File: config.mk
export PLATFORM = ihp-sg13g2
export DESIGN_NAME = key_sw_event_ctrl
export DESIGN_NICKNAME = d
export VERILOG_FILES = /design/src/rtl/key_sw_event_ctrl.sv
export SDC_FILE = /design/constraint.sdc
export NUM_CORES = 1
export LEC_CHECK = 0
export ABC_CLOCK_PERIOD_IN_PS = 1200
export BUFFER_PORTS_ARGS = -buffer_cell sg13g2_buf_4
export CAP_MARGIN = 30
export CORE_ASPECT_RATIO = 0.9
export CORE_MARGIN = 20
export CORE_UTILIZATION = 53
export DETAILED_ROUTE_END_ITERATION = 8
export GPL_ROUTABILITY_DRIVEN = 0
export PLACE_DENSITY = 0.78
export SLEW_MARGIN = 30
export SYNTH_ARGS = -nofsm -noshare
export SYNTH_HDL_FRONTEND = slang
export SYNTH_SLANG_ARGS = --single-unit
File: constraint.sdc
create_clock -name lb_clk -period 1.2 [get_ports lb_clk]
set_input_delay 0.06 -clock lb_clk [delete_from_list [all_inputs] [get_ports lb_clk]]
set_output_delay 0.06 -clock lb_clk [all_outputs]
set_load 0.01 [all_outputs]
File: src/rtl/key_sw_event_ctrl.sv
// ---------------------------------------------------------------------------
// key_sw_event_ctrl
//
// Local-bus slave that samples 4 keys and 3 slide switches. Each input passes
// a 2-flop synchroniser, then a tick-paced debouncer. Press/release/change
// transitions of the debounced values are captured into sticky write-1-to-clear
// event flags, and a masked, registered level interrupt is raised while any
// enabled flag is set.
//
// Register map (16-bit data, byte offsets):
//   0x00 KEY_STATE  RO     [3:0]      debounced key state, 1 = pressed
//   0x02 SW_STATE   RO     [2:0]      debounced switch state
//   0x04 EVT        R/W1C  [10:0]     [3:0] press, [7:4] release, [10:8] sw change
//   0x06 IRQ_EN     RW     [10:0]     per-flag interrupt mask
//   0x08 DB_CFG     RW     [DB_W-1:0] ticks an input must be stable
//
// Ports:
//   lb_clk   in   1   bus/system clock, rising edge
//   rst_n    in   1   asynchronous active-low reset
//   rd_en    in   1   read strobe (decoded upstream)
//   wr_en    in   1   write strobe (decoded upstream)
//   addr     in   8   byte offset within the slave
//   wdata    in   16  write data
//   rdata    out  16  read data, combinational from addr while rd_en, else 0
//   key_raw  in   4   raw keys, active-low
//   sw_raw   in   3   raw switches, active-high
//   irq      out  1   level interrupt, registered
// ---------------------------------------------------------------------------
module key_sw_event_ctrl #(
   parameter int TICK_DIV   = 1000,
   parameter int DB_W       = 4,
   parameter int DB_DEFAULT = 10
) (
   input  logic        lb_clk,
   input  logic        rst_n,
   input  logic        rd_en,
   input  logic        wr_en,
   input  logic [7:0]  addr,
   input  logic [15:0] wdata,
   output logic [15:0] rdata,
   input  logic [3:0]  key_raw,
   input  logic [2:0]  sw_raw,
   output logic        irq
);

   localparam int NLANE = 7;
   localparam int PW    = (TICK_DIV > 2) ? $clog2(TICK_DIV) : 1;

   localparam logic [PW-1:0]   PRESC_MAX = PW'(TICK_DIV - 1);
   localparam logic [DB_W-1:0] CNT_MAX   = {DB_W{1'b1}};
   localparam logic [DB_W-1:0] CFG_RST   = DB_W'(DB_DEFAULT);
   // keys idle high (released), switches idle low
   localparam logic [6:0]      SYNC_RST  = 7'b000_1111;

   localparam logic [7:0] ADDR_KEY = 8'h00;
   localparam logic [7:0] ADDR_SW  = 8'h02;
   localparam logic [7:0] ADDR_EVT = 8'h04;
   localparam logic [7:0] ADDR_IEN = 8'h06;
   localparam logic [7:0] ADDR_CFG = 8'h08;

   // Saturating increment of a lane's stable-tick counter.
   function automatic logic [DB_W-1:0] sat_inc(input logic [DB_W-1:0] v);
      logic [DB_W-1:0] r;
      if (v == CNT_MAX) begin
         r = v;
      end else begin
         r = v + {{(DB_W-1){1'b0}}, 1'b1};
      end
      return r;
   endfunction

   // True when this tick completes the required stable period. Evaluated one
   // bit wider so a saturated counter cannot wrap in the comparison; a
   // threshold of 0 or 1 therefore accepts on the first differing tick.
   function automatic logic db_done(input logic [DB_W-1:0] cnt,
                                    input logic [DB_W-1:0] cfg);
      logic [DB_W:0] inc;
      inc = {1'b0, cnt} + {{DB_W{1'b0}}, 1'b1};
      return (inc >= {1'b0, cfg});
   endfunction

   // ------------------------------------------------------------------------
   // state
   // ------------------------------------------------------------------------
   logic [PW-1:0]               presc_r;
   logic                        tick_s;
   logic [NLANE-1:0]            sync1_r;
   logic [NLANE-1:0]            sync2_r;
   logic [NLANE-1:0]            lane_in_s;
   logic [NLANE-1:0]            deb_r;
   logic [NLANE-1:0]            deb_nxt_s;
   logic [NLANE-1:0]            chg_s;
   logic [NLANE-1:0][DB_W-1:0]  cnt_r;
   logic [NLANE-1:0][DB_W-1:0]  cnt_nxt_s;
   logic [10:0]                 evt_r;
   logic [10:0]                 evt_set_s;
   logic [10:0]                 evt_clr_s;
   logic [10:0]                 evt_nxt_s;
   logic [10:0]                 irq_en_r;
   logic [DB_W-1:0]             db_cfg_r;
   logic                        irq_r;
   logic                        wr_evt_s;
   logic                        wr_ien_s;
   logic                        wr_cfg_s;
   logic                        unused_wdata_s;

   // Upper write-data bits have no backing storage in any register.
   assign unused_wdata_s = ^wdata[15:11];

   // ------------------------------------------------------------------------
   // prescaler: tick is high for the one cycle in which the count wraps
   // ------------------------------------------------------------------------
   assign tick_s = (presc_r == PRESC_MAX);

   // Free-running debounce tick prescaler.
   always_ff @(posedge lb_clk or negedge rst_n) begin
      if (!rst_n) begin
         presc_r <= {PW{1'b0}};
      end else if (tick_s) begin
         presc_r <= {PW{1'b0}};
      end else begin
         presc_r <= presc_r + {{(PW-1){1'b0}}, 1'b1};
      end
   end

   // ------------------------------------------------------------------------
   // synchroniser; lanes [3:0] keys, [6:4] switches
   // ------------------------------------------------------------------------
   // Two-flop synchroniser for all seven raw inputs.
   always_ff @(posedge lb_clk or negedge rst_n) begin
      if (!rst_n) begin
         sync1_r <= SYNC_RST;
         sync2_r <= SYNC_RST;
      end else begin
         sync1_r <= {sw_raw, key_raw};
         sync2_r <= sync1_r;
      end
   end

   // keys are active-low on the pins; internally 1 means pressed
   assign lane_in_s = {sync2_r[6:4], ~sync2_r[3:0]};

   // ------------------------------------------------------------------------
   // per-lane debounce
   // ------------------------------------------------------------------------
   // Next debounced value, stable counter and accept strobe for every lane.
   always_comb begin
      deb_nxt_s = deb_r;
      cnt_nxt_s = cnt_r;
      chg_s     = {NLANE{1'b0}};
      for (int i = 0; i < NLANE; i++) begin
         if (!tick_s) begin
            cnt_nxt_s[i] = cnt_r[i];
         end else if (lane_in_s[i] == deb_r[i]) begin
            // input back at the accepted level: any progress is discarded
            cnt_nxt_s[i] = {DB_W{1'b0}};
         end else if (db_done(cnt_r[i], db_cfg_r)) begin
            deb_nxt_s[i] = lane_in_s[i];
            cnt_nxt_s[i] = {DB_W{1'b0}};
            chg_s[i]     = 1'b1;
         end else begin
            cnt_nxt_s[i] = sat_inc(cnt_r[i]);
         end
      end
   end

   // Debounced state and stable-tick counters.
   always_ff @(posedge lb_clk or negedge rst_n) begin
      if (!rst_n) begin
         deb_r <= {NLANE{1'b0}};
         cnt_r <= '0;
      end else begin
         deb_r <= deb_nxt_s;
         cnt_r <= cnt_nxt_s;
      end
   end

   // ------------------------------------------------------------------------
   // events and bus writes
   // ------------------------------------------------------------------------
   // press = key accepted as 1, release = key accepted as 0, sw = any change
   assign evt_set_s = {chg_s[6:4],
                       chg_s[3:0] & ~deb_nxt_s[3:0],
                       chg_s[3:0] &  deb_nxt_s[3:0]};

   assign wr_evt_s = wr_en && (addr == ADDR_EVT);
   assign wr_ien_s = wr_en && (addr == ADDR_IEN);
   assign wr_cfg_s = wr_en && (addr == ADDR_CFG);

   // Write-1-to-clear mask for the event flags.
   always_comb begin
      if (wr_evt_s) begin
         evt_clr_s = wdata[10:0];
      end else begin
         evt_clr_s = 11'h000;
      end
   end

   // a set in the same cycle as its clear survives, so no event is lost
   assign evt_nxt_s = (evt_r & ~evt_clr_s) | evt_set_s;

   // Event flags and the registered, masked interrupt.
   always_ff @(posedge lb_clk or negedge rst_n) begin
      if (!rst_n) begin
         evt_r <= 11'h000;
         irq_r <= 1'b0;
      end else begin
         evt_r <= evt_nxt_s;
         irq_r <= |(evt_nxt_s & irq_en_r);
      end
   end

   // Software-writable configuration registers.
   always_ff @(posedge lb_clk or negedge rst_n) begin
      if (!rst_n) begin
         irq_en_r <= 11'h000;
         db_cfg_r <= CFG_RST;
      end else begin
         if (wr_ien_s) begin
            irq_en_r <= wdata[10:0];
         end else begin
            irq_en_r <= irq_en_r;
         end
         // new threshold is seen by in-flight counters from the next tick
         if (wr_cfg_s) begin
            db_cfg_r <= wdata[DB_W-1:0];
         end else begin
            db_cfg_r <= db_cfg_r;
         end
      end
   end

   assign irq = irq_r;

   // ------------------------------------------------------------------------
   // read mux; reads have no side effects
   // ------------------------------------------------------------------------
   // Combinational read data, zero when not selected or unmapped.
   always_comb begin
      rdata = 16'h0000;
      if (rd_en) begin
         case (addr)
            ADDR_KEY: rdata = {12'h000, deb_r[3:0]};
            ADDR_SW:  rdata = {13'h0000, deb_r[6:4]};
            ADDR_EVT: rdata = {5'h00, evt_r};
            ADDR_IEN: rdata = {5'h00, irq_en_r};
            ADDR_CFG: rdata = 16'(db_cfg_r);
            default:  rdata = 16'h0000;
         endcase
      end else begin
         rdata = 16'h0000;
      end
   end

endmodule

==> flow_metrics.tcl, run 1 <==
set metrics [dict create \
    final_cell_mix "buf_1 (102), dfrbpq_1 (82), nand2_1 (55)" \
    cts_tree "done" \
    start_kind "flip-flop" \
    period_share 1.10 \
    first_iter_violations 347 \
    fin_skew_ps 6.86 \
    regArea_um2 4220 \
    coreArea_um2 15700 \
    clk_pin_slew_ps 40 \
    drv_fanout 1 \
    violations "fanout limit, setup timing" \
    fp.dieH_um 161 \
    nets 761 \
    tns_ps -1460 \
    crit_required_ps 1420 \
    die_w_um 175 \
    power_density_nw_per_um2 539 \
    maxSlewHeadroom 0.883 \
    setup_viol 31 \
    postSynthCellCount 534 \
    io_buffers 41 \
    final_cells 734 \
    grt_pass1_vias 4585 \
    num-fill-cells 670 \
    via_per_inst 6.47 \
    row_count 31 \
    post-place-cells 659 \
    hold_path_class "input port to flip-flop" \
    critical_path_arrival_ps 1540 \
    dp_slack_ps -182 \
    synth-seq-cells 86 \
    n_antenna_cell 0 \
    ys_types 32 \
    drc_errors 0 \
    vias 4748 \
    clockBufferDepth 2 \
    initial_core_util 0.552 \
    worstSetupEndpointType "flip-flop" \
    yosysWarnings 1 \
    path_class "flip-flop to flip-flop" \
    wl_mm 19.2 \
    ys_seq_area_frac 0.485 \
    area_delta_synth_final_pct 30.2 \
    p_leak_uw 0.374 \
    fin_hold_ws_ps 137 \
    tapCellCount 0 \
    cts_sinks 86 \
    clock_latency_ps 340 \
    first_pass_iters 4 \
    rsz0062_at_grt "true" \
    ir_drop_uv 9510 \
    worst_pin_slew_ps 294 \
    grt_pass1_wl_mm 29.3 \
    layout_commonest_cell "buf_1" \
    grt-ovfl-total 0 \
    layout_min_cycle_time_ps 1320 \
    netlist_area_um2 8690 \
    grt_max_degree 17 \
    total_power_uw 6100 \
    ctsHtreeMaxLevel 4 \
    root_buffer "buf_4" \
    hold_viol 0 \
    crit_fanout 6 \
    cts_made_buffers 17 \
    wl_per_cell_um 26.2 \
    avgSynthCellArea_um2 16.3 \
    grt_usage 0.0890 \
    fmax_mhz 759 \
    slew_violations 0 \
    boundaryPins 52 \
    multi_input_area_um2 4060 \
    antenna_found_initial 0 \
    outcome "finished with violations" \
    dieArea_um2 28300 \
    layout-drive-gt1-share 0.193 \
    finalWorstSetupSlack_ps -118 \
    ant_nets 0 \
    maxCapViolCount 0 \
    post-dp-hpwl_mm 13.5 \
]
-- final cells by class --
type / count / area share
inverters: 22 / 0.0106
flip-flops and latches: 86 / 0.373
tie cells: 5 / 0.00321
multi-input cells: 381 / 0.359
clock buffers: 17 / 0.0347
repair buffers: 213 / 0.215
clock inverters: 10 / 0.00481
-- logic make-up (layout without fill, tap and decap cells) --
kind of cell | after synthesis | count (layout) | synth area share
other | 1 | 5 | 0.000835
AND/OR/NAND/NOR | 217 | 217 | 0.224
XOR/XNOR | 23 | 23 | 0.0384
flip-flops | 86 | 86 | 0.485
multiplexers | 23 | 23 | 0.0480
AO/OA/AOI/OAI | 118 | 118 | 0.144
buffers and inverters | 66 | 262 | 0.0604
-- cell usage after synthesis --
cell      number  area share
dfrbpq_1      86        0.48
nand2_1       61       0.051
o21ai_1       47       0.049
nor2_1        33       0.028
a22oi_1       25       0.031
buf_1         23       0.019
mux2_1        23       0.048
inv_1         22       0.014
nor2b_1       22       0.023
nand4_1       20       0.025
nand3_1       18       0.019
a21o_1        16       0.023
a21oi_1       16       0.017
xor2_1        16       0.027
a221oi_1      14       0.023
and2_1        14       0.015
buf_2         14       0.015
nand2b_1      12       0.013
nand3b_1      12       0.018
nor3_1         8      0.0084
xnor2_1        7       0.012
buf_4          6       0.010
nor4_1         3      0.0038
or2_1          3      0.0031
and3_1         2      0.0029
nand2_2        2      0.0025
nor3_2         2      0.0038
nor4_2         2      0.0050
or3_1          2      0.0029
buf_8          1      0.0027
nor2_2         1      0.0013
tielo          1     0.00084
-- layer usage --
metal	routed length, um	up-vias	track usage	share of wire
Metal1	-	2326	-	-
Metal4	1540	5	0.00467	0.080
Metal5	22	-	0	0.0011
Metal3	7520	259	0.129	0.39
Metal2	10200	2158	0.237	0.53
-- report_power, final --
part	switching, uW	internal (uW)
clock	772	1030
sequential	38.5	3890
combinational	171	196
total	982	5120
-- path summary, 6_finish.rpt --
kind | from | end | slack, ps | depth (start not counted)
setup reg to reg | db_cfg_r[0] | cnt_r[5] | -120 | 9
min in group asynchronous | rst_n | evt_r[0] | 310 | 2
setup / recovery | db_cfg_r[0] | cnt_r[5] | -120 | 9
hold reg to reg | sync1_r[5] | sync2_r[5] | 200 | 0
hold / removal | wr_en | irq_en_r[4] | 140 | 4
max in group asynchronous | rst_n | cnt_r[19] | 470 | 4
-- per-stage QoR --
stage          utilization  cell area, um^2
6_report             0.718            11300
5_1_grt              0.718            11300
4_1_cts              0.697            11000
3_5_place_dp         0.632             9950
3_3_place_gp         0.632             9950
2_1_floorplan            -             8720
-- repair_timing --
action                     CTS  global route
hold buffers                21             0
setup endpoints to repair   38            62
hold endpoints to repair    27             0
pin swaps                   22            37
resized for setup           24            44
setup buffers               14            16
-- registers in the layout, indices dropped and copies added, names as in the netlist --
signal / cells
presc_r: 10
irq: 1
deb_r: 7
evt_r: 11
sync1_r: 7
sync2_r: 7
db_cfg_r: 4
cnt_r: 28
irq_en_r: 11
-- worst max-delay path, stage by stage, from the launching register on --
cell and delay (ps):
dfrbpq_2 210, buf_8 90, nand2_1 50, a221oi_1 150, nand3b_1 140, buf_1 100, nand4_1 130, buf_2 130
o21ai_1 90, a21o_1 120
(Power assumes the default switching activity.)
==> run 2: changes to the inputs <==
--- a/config.mk
+++ b/config.mk
@@ -10,10 +10,9 @@
 export CAP_MARGIN = 30
 export CORE_ASPECT_RATIO = 0.9
 export CORE_MARGIN = 20
-export CORE_UTILIZATION = 53
+export CORE_UTILIZATION = 40
 export DETAILED_ROUTE_END_ITERATION = 8
 export GPL_ROUTABILITY_DRIVEN = 0
-export PLACE_DENSITY = 0.78
 export SLEW_MARGIN = 30
 export SYNTH_ARGS = -nofsm -noshare
 export SYNTH_HDL_FRONTEND = slang
==> run 2 against run 1 <==
The run still ends with fanout limit, setup timing unresolved. Global-route usage down 2.0 points. Hold slack got worse by 15 ps. Fmax is 0.53% lower. Non-clock buffer count up 11. Setup slack got worse by 7.0 ps. Flip-flop and latch count stayed put. Largest cell class unchanged.
==> flow_metrics.tcl, run 2 (synthesis gave the netlist of run 1 again) <==
set metrics [dict create \
    fin_hold_ws_ps 122 \
    crit_fanout 5 \
    first_iter_violations 158 \
    largest_register_ffs 28 \
    grt_usage 0.0693 \
    top_register "cnt_r" \
    io_buffers 41 \
    clockBufferDepth 2 \
    dieArea_um2 35100 \
    p_int_uw 6100 \
    post-dp-hpwl_mm 13.8 \
    boundaryPins 52 \
    coreArea_um2 21100 \
    violations "fanout limit, setup timing" \
    regArea_um2 4220 \
    rsz0062_at_grt "true" \
    layout_commonest_cell "buf_1" \
    switching_share 0.154 \
    critical_path_arrival_ps 1500 \
    start_kind "flip-flop" \
    multi_input_area_um2 4000 \
    ctsHtreeMaxLevel 4 \
    area_delta_synth_final_pct 32.9 \
    grt_pass1_wl_mm 27.9 \
    critPathSlowestCell "dfrbpq_1" \
    vias 4474 \
    r2r_end "cnt_r[1]" \
    clkPwrFrac 0.407 \
    reg2reg_slack_ps -120 \
    n_antenna_cell 0 \
    hold_viol 0 \
    final_cell_mix "buf_1 (120), dfrbpq_1 (83), nand2_1 (54)" \
    r2r-start "presc_r[7]" \
    cts_made_buffers 17 \
    fp.dieH_um 180 \
    drc_errors 0 \
    slew_violations 0 \
    worst_pin_slew_ps 226 \
    path_class "flip-flop to flip-flop" \
    cp_top_family "buffers and inverters" \
    holdPathEnd "db_cfg_r[1]" \
    final_area_um2 11500 \
    ir_drop_uv 15900 \
    cts_sinks 86 \
    hold_path_class "input port to flip-flop" \
    drv_fanout 1 \
    dp_slack_ps -121 \
    die_w_um 195 \
    wl_per_cell_um 24.3 \
    critPathBufInv 3 \
    period_share 1.10 \
    tns_ps -1330 \
    slowest_delay_ps 180 \
    via_per_inst 6.01 \
    setup_viol 27 \
    clk_pin_slew_ps 30 \
    first_pass_iters 4 \
    wl_mm 18.1 \
    hp-start "wr_en" \
    row_count 36 \
    p_leak_uw 0.678 \
    grt_pass1_vias 4436 \
    cp_cell_sequence "nand4_1 -> buf_2 -> nor4_2 -> buf_4 -> nand4_1 -> buf_2 -> o21ai_1 -> a21o_1" \
    initial_core_util 0.412 \
    hold_depth 4 \
    crit_required_ps 1370 \
    tapCellCount 0 \
    largest_registers "cnt_r: 28 flops, evt_r: 11 flops, irq_en_r: 11 flops" \
    worstSetupEndpointType "flip-flop" \
    maxSlewHeadroom 0.910 \
    num-fill-cells 1166 \
    nets 772 \
    combPwrFrac 0.047 \
    post_dp_cell_area_um2 10100 \
    antenna_found_initial 0 \
    layout_min_cycle_time_ps 1320 \
    clock_latency_ps 300 \
    fmax_mhz 755 \
    layout-drive-gt1-share 0.172 \
    maxCapViolCount 0 \
    power_density_nw_per_um2 624 \
    ant_nets 0 \
    outcome "finished with violations" \
    cts_tree "done" \
    root_buffer "buf_8" \
    finalWorstSetupSlack_ps -125 \
    p_switching_uw 1110 \
    grt-ovfl-total 0 \
    reg2reg_depth 8 \
    fin_skew_ps 3.93 \
    grt_max_degree 17 \
    p_seq_frac 0.546 \
]
==> run 2: worst max path at each step <==
stage | start | end | slack, ps | cells past startpoint
after floorplan | presc_r[0] | cnt_r[13] | 1 | 7
after global placement | addr[1] | irq | -110 | 9
after detailed placement | addr[1] | irq | -120 | 9
after CTS | presc_r[7] | cnt_r[9] | -110 | 7
after global routing | cnt_r[5] | irq | -220 | 8
final | presc_r[7] | cnt_r[1] | -120 | 8
==> run 2: repair_timing <==
action | 4_1_cts | 5_1_grt
endpoints found under the setup margin | 31 | 61
setup buffers | 12 | 8
hold buffers | 19 | 0
hold endpoints to repair | 25 | 0
pin swaps | 14 | 12
resized for setup | 15 | 27
==> run 2: final cells by class <==
class | instances | area share
Clock inverter | 10 | 0.00471
Timing Repair Buffer | 224 | 0.205
Clock buffer | 17 | 0.0649
Tie cell | 5 | 0.00314
Sequential cell | 86 | 0.365
Inverter | 22 | 0.0104
Multi-Input combinational cell | 381 | 0.347
==> run 2: power groups by stage <==
stage                     Clock (uW)  Combinational (uW)  Sequential [uW]
final                           2940                 337             3930
after global routing            3100                 368             3940
after CTS                       2980                 333             3930
after detailed placement           0                 291             3970
after global placement             0                 284             3970
after floorplan                    0                 115             3950
==> run 2: tightest hold or removal path, cell delays in order <==
cell	delay, ps
buf_4	60
buf_1	100
nand2_2	100
o21ai_1	70
==> run 2: routing by layer <==
| metal | vias up | track usage | wire length (um) |
|---|---|---|---|
| Metal1 | 2347 | - | - |
| Metal2 | 2027 | 0.175 | 9730 |
| Metal3 | 97 | 0.111 | 7890 |
| Metal4 | 3 | 0 | 474 |
| Metal5 | - | 0 | 25 |
==> run 2: through the flow <==
step           power [uW]   util  instances
2_1_floorplan        4070      -        538
3_3_place_gp         4250  0.479        681
3_5_place_dp         4260  0.479        681
4_1_cts              7250  0.538        738
5_1_grt              7410  0.547        745
6_report             7210  0.547        745
==> run 3: changes to the inputs <==
--- a/config.mk
+++ b/config.mk
@@ -5,7 +5,7 @@
 export SDC_FILE = /design/constraint.sdc
 export NUM_CORES = 1
 export LEC_CHECK = 0
-export ABC_CLOCK_PERIOD_IN_PS = 1200
+export ABC_CLOCK_PERIOD_IN_PS = 1400
 export BUFFER_PORTS_ARGS = -buffer_cell sg13g2_buf_4
 export CAP_MARGIN = 30
 export CORE_ASPECT_RATIO = 0.9
==> constraint.sdc (replaced) <==
create_clock -name lb_clk -period 1.4 [get_ports lb_clk]
set_input_delay 0.07 -clock lb_clk [delete_from_list [all_inputs] [get_ports lb_clk]]
set_output_delay 0.07 -clock lb_clk [all_outputs]
set_load 0.01 [all_outputs]
==> run 3 against run 2 <==
The flow finishes with violations (fanout limit). Sequential share of layout area rose by 3.0 points. Fmax is 1.7% higher. Clock skew up 2.7 ps. Clock power decreased by 15%. Via count shrank 7.5%. Setup slack better by 220 ps. Register-to-register slack gained 220 ps. Core utilization shrank 4.1 points. Critical path type unchanged. Critical endpoint is now cnt_r[9]. Largest cell class unchanged. Largest power group unchanged.
==> flow_metrics.tcl, run 3 (synthesis gave the netlist of run 1 again) <==
set metrics [dict create \
    outcome "finished with violations" \
    ir_drop_uv 33900 \
    fmax_mhz 768 \
    period_share 0.930 \
    drc_errors 0 \
    top_register "cnt_r" \
    row_count 36 \
    cp_top_family "compound AO/OA/AOI/OAI gates" \
    drv_fanout 1 \
    boundaryPins 52 \
    metal3_usage 0.103 \
    grt_pass1_wl_mm 26.2 \
    maxCapViolCount 0 \
    io_buffers 41 \
    nets 682 \
    initial_core_util 0.412 \
    final_cell_mix "dfrbpq_1 (84), nand2_1 (61), buf_1 (56)" \
    hold_path_class "input port to flip-flop" \
    final_cells 655 \
    clockBufferDepth 2 \
    grt_max_degree 17 \
    worstSetupEndpointType "flip-flop" \
    ctsHtreeMaxLevel 4 \
    first_iter_violations 193 \
    clock_latency_ps 300 \
    layout_min_cycle_time_ps 1300 \
    crit_top_cell "nor2_1" \
    grt.metal2_usage 0.163 \
    power_density_nw_per_um2 576 \
    rsz0062_at_grt "false" \
    crit_fanout 5 \
    busiest_layer "Metal2" \
    maxSlewHeadroom 0.868 \
    layout-drive-gt1-share 0.134 \
    use_metal4 0 \
    cp_cell_sequence "nor2_1 -> nor2_1 -> a221oi_1 -> nand4_1 -> buf_2 -> o21ai_1 -> a21o_1" \
    grt_usage 0.0644 \
    critPathSlowestCell "a221oi_1" \
    fin_util 0.506 \
    violations "fanout limit" \
    slew_violations 0 \
    area_delta_synth_final_pct 22.9 \
    grt_pass1_vias 4145 \
    root_buffer "buf_8" \
    setup_viol 0 \
    critical_path_arrival_ps 1480 \
    coreArea_um2 21100 \
    post-dp-hpwl_mm 12.6 \
    total_power_uw 6150 \
    cts_tree "done" \
    via_per_inst 6.32 \
    slowest_delay_ps 230 \
    cts_made_buffers 17 \
    first_pass_iters 6 \
    wl_mm 16.5 \
    layout_commonest_cell "dfrbpq_1" \
    cts_sinks 86 \
    p_leak_uw 0.728 \
    path_class "flip-flop to flip-flop" \
    die_w_um 195 \
    worst_pin_slew_ps 330 \
    dieArea_um2 35100 \
    antenna_found_initial 0 \
    tapCellCount 0 \
    largest_register_ffs 28 \
    num-fill-cells 1162 \
    largest_registers "cnt_r: 28 flops, evt_r: 11 flops, irq_en_r: 11 flops" \
    post-place-cells 602 \
    tns_ps 0 \
    hold_viol 0 \
    fp.dieH_um 180 \
    fin_skew_ps 6.66 \
    vias 4140 \
    start_kind "flip-flop" \
    grt-ovfl-total 0 \
    crit_required_ps 1580 \
    fin_hold_ws_ps 23.7 \
    critPathBufInv 1 \
    clk_pin_slew_ps 30 \
    ant_nets 0 \
    n_antenna_cell 0 \
    wl_per_cell_um 25.3 \
]
[run 3: cell count changes in the layout (fill, tap and decap cells not counted), moves of 4 or more]
| cell | before | now |
|---|---|---|
| a21oi_1 | 12 | 16 |
| a21oi_2 | 4 | 0 |
| buf_1 | 120 | 56 |
| buf_2 | 28 | 13 |
| buf_4 | 46 | 42 |
| buf_8 | 12 | 5 |
| nand2_1 | 54 | 61 |
| nand2_2 | 9 | 2 |
[run 3: routing by layer]
metal	up-vias	wire length, um
Metal4	2	540
Metal2	1858	8740
Metal3	112	7260
Metal5	-	7
Metal1	2168	-
[run 3: report_power, final]
| group | switching (uW) | total [uW] | internal [uW] |
|---|---|---|---|
| sequential | 32.7 | 3370 | 3340 |
| clock | 782 | 2510 | 1730 |
| combinational | 124 | 266 | 141 |
| total | 939 | 6150 | 5210 |
[run 3: worst paths after layout]
check,from,endpoint,slack (ps),cells past startpoint
max in group asynchronous,rst_n,presc_r[0],570,4
worst max-delay path,db_cfg_r[3],cnt_r[9],100,7
worst min-delay path,wr_en,db_cfg_r[1],20,3
worst min register to register,sync1_r[6],sync2_r[6],190,0
min in group asynchronous,rst_n,sync1_r[0],340,2
worst max register to register,db_cfg_r[3],cnt_r[9],100,7
[run 3: timing repair]
| action | 4_1_cts | 5_1_grt |
|---|---|---|
| endpoints found under the hold margin | 24 | 0 |
| setup buffers | 2 | 5 |
| resized for setup | 0 | 10 |
| pin swaps | 0 | 8 |
| endpoints found under the setup margin | 1 | 23 |
| hold buffers | 19 | 0 |
[run 3: layout make-up]
type | count | area, um^2 | share of cell area
inverter | 22 | 120 | 0.0112
timing repair buffer | 134 | 1540 | 0.144
sequential | 86 | 4220 | 0.395
clock inverter | 10 | 54.4 | 0.00510
tie | 5 | 36.3 | 0.00340
clock buffer | 17 | 749 | 0.0702
multi-input combinational | 381 | 3960 | 0.371
[run 3: worst register-to-register path: cells and delay by family (launching register included)]
| family | cells | stage delay (ps) |
|---|---|---|
| flip-flops | 1 | 220 |
| buffers and inverters | 1 | 120 |
| AO/OA/AOI/OAI | 3 | 470 |
| AND/OR/NAND/NOR | 3 | 370 |
[run 3: stage by stage]
stage	worst slack [ps]	cell area, um^2
global placement	90.4	9470
floorplan	183	8720
finish	97.3	10700
CTS	28.2	10600
global route	14.9	10700
detailed placement	24.5	9470
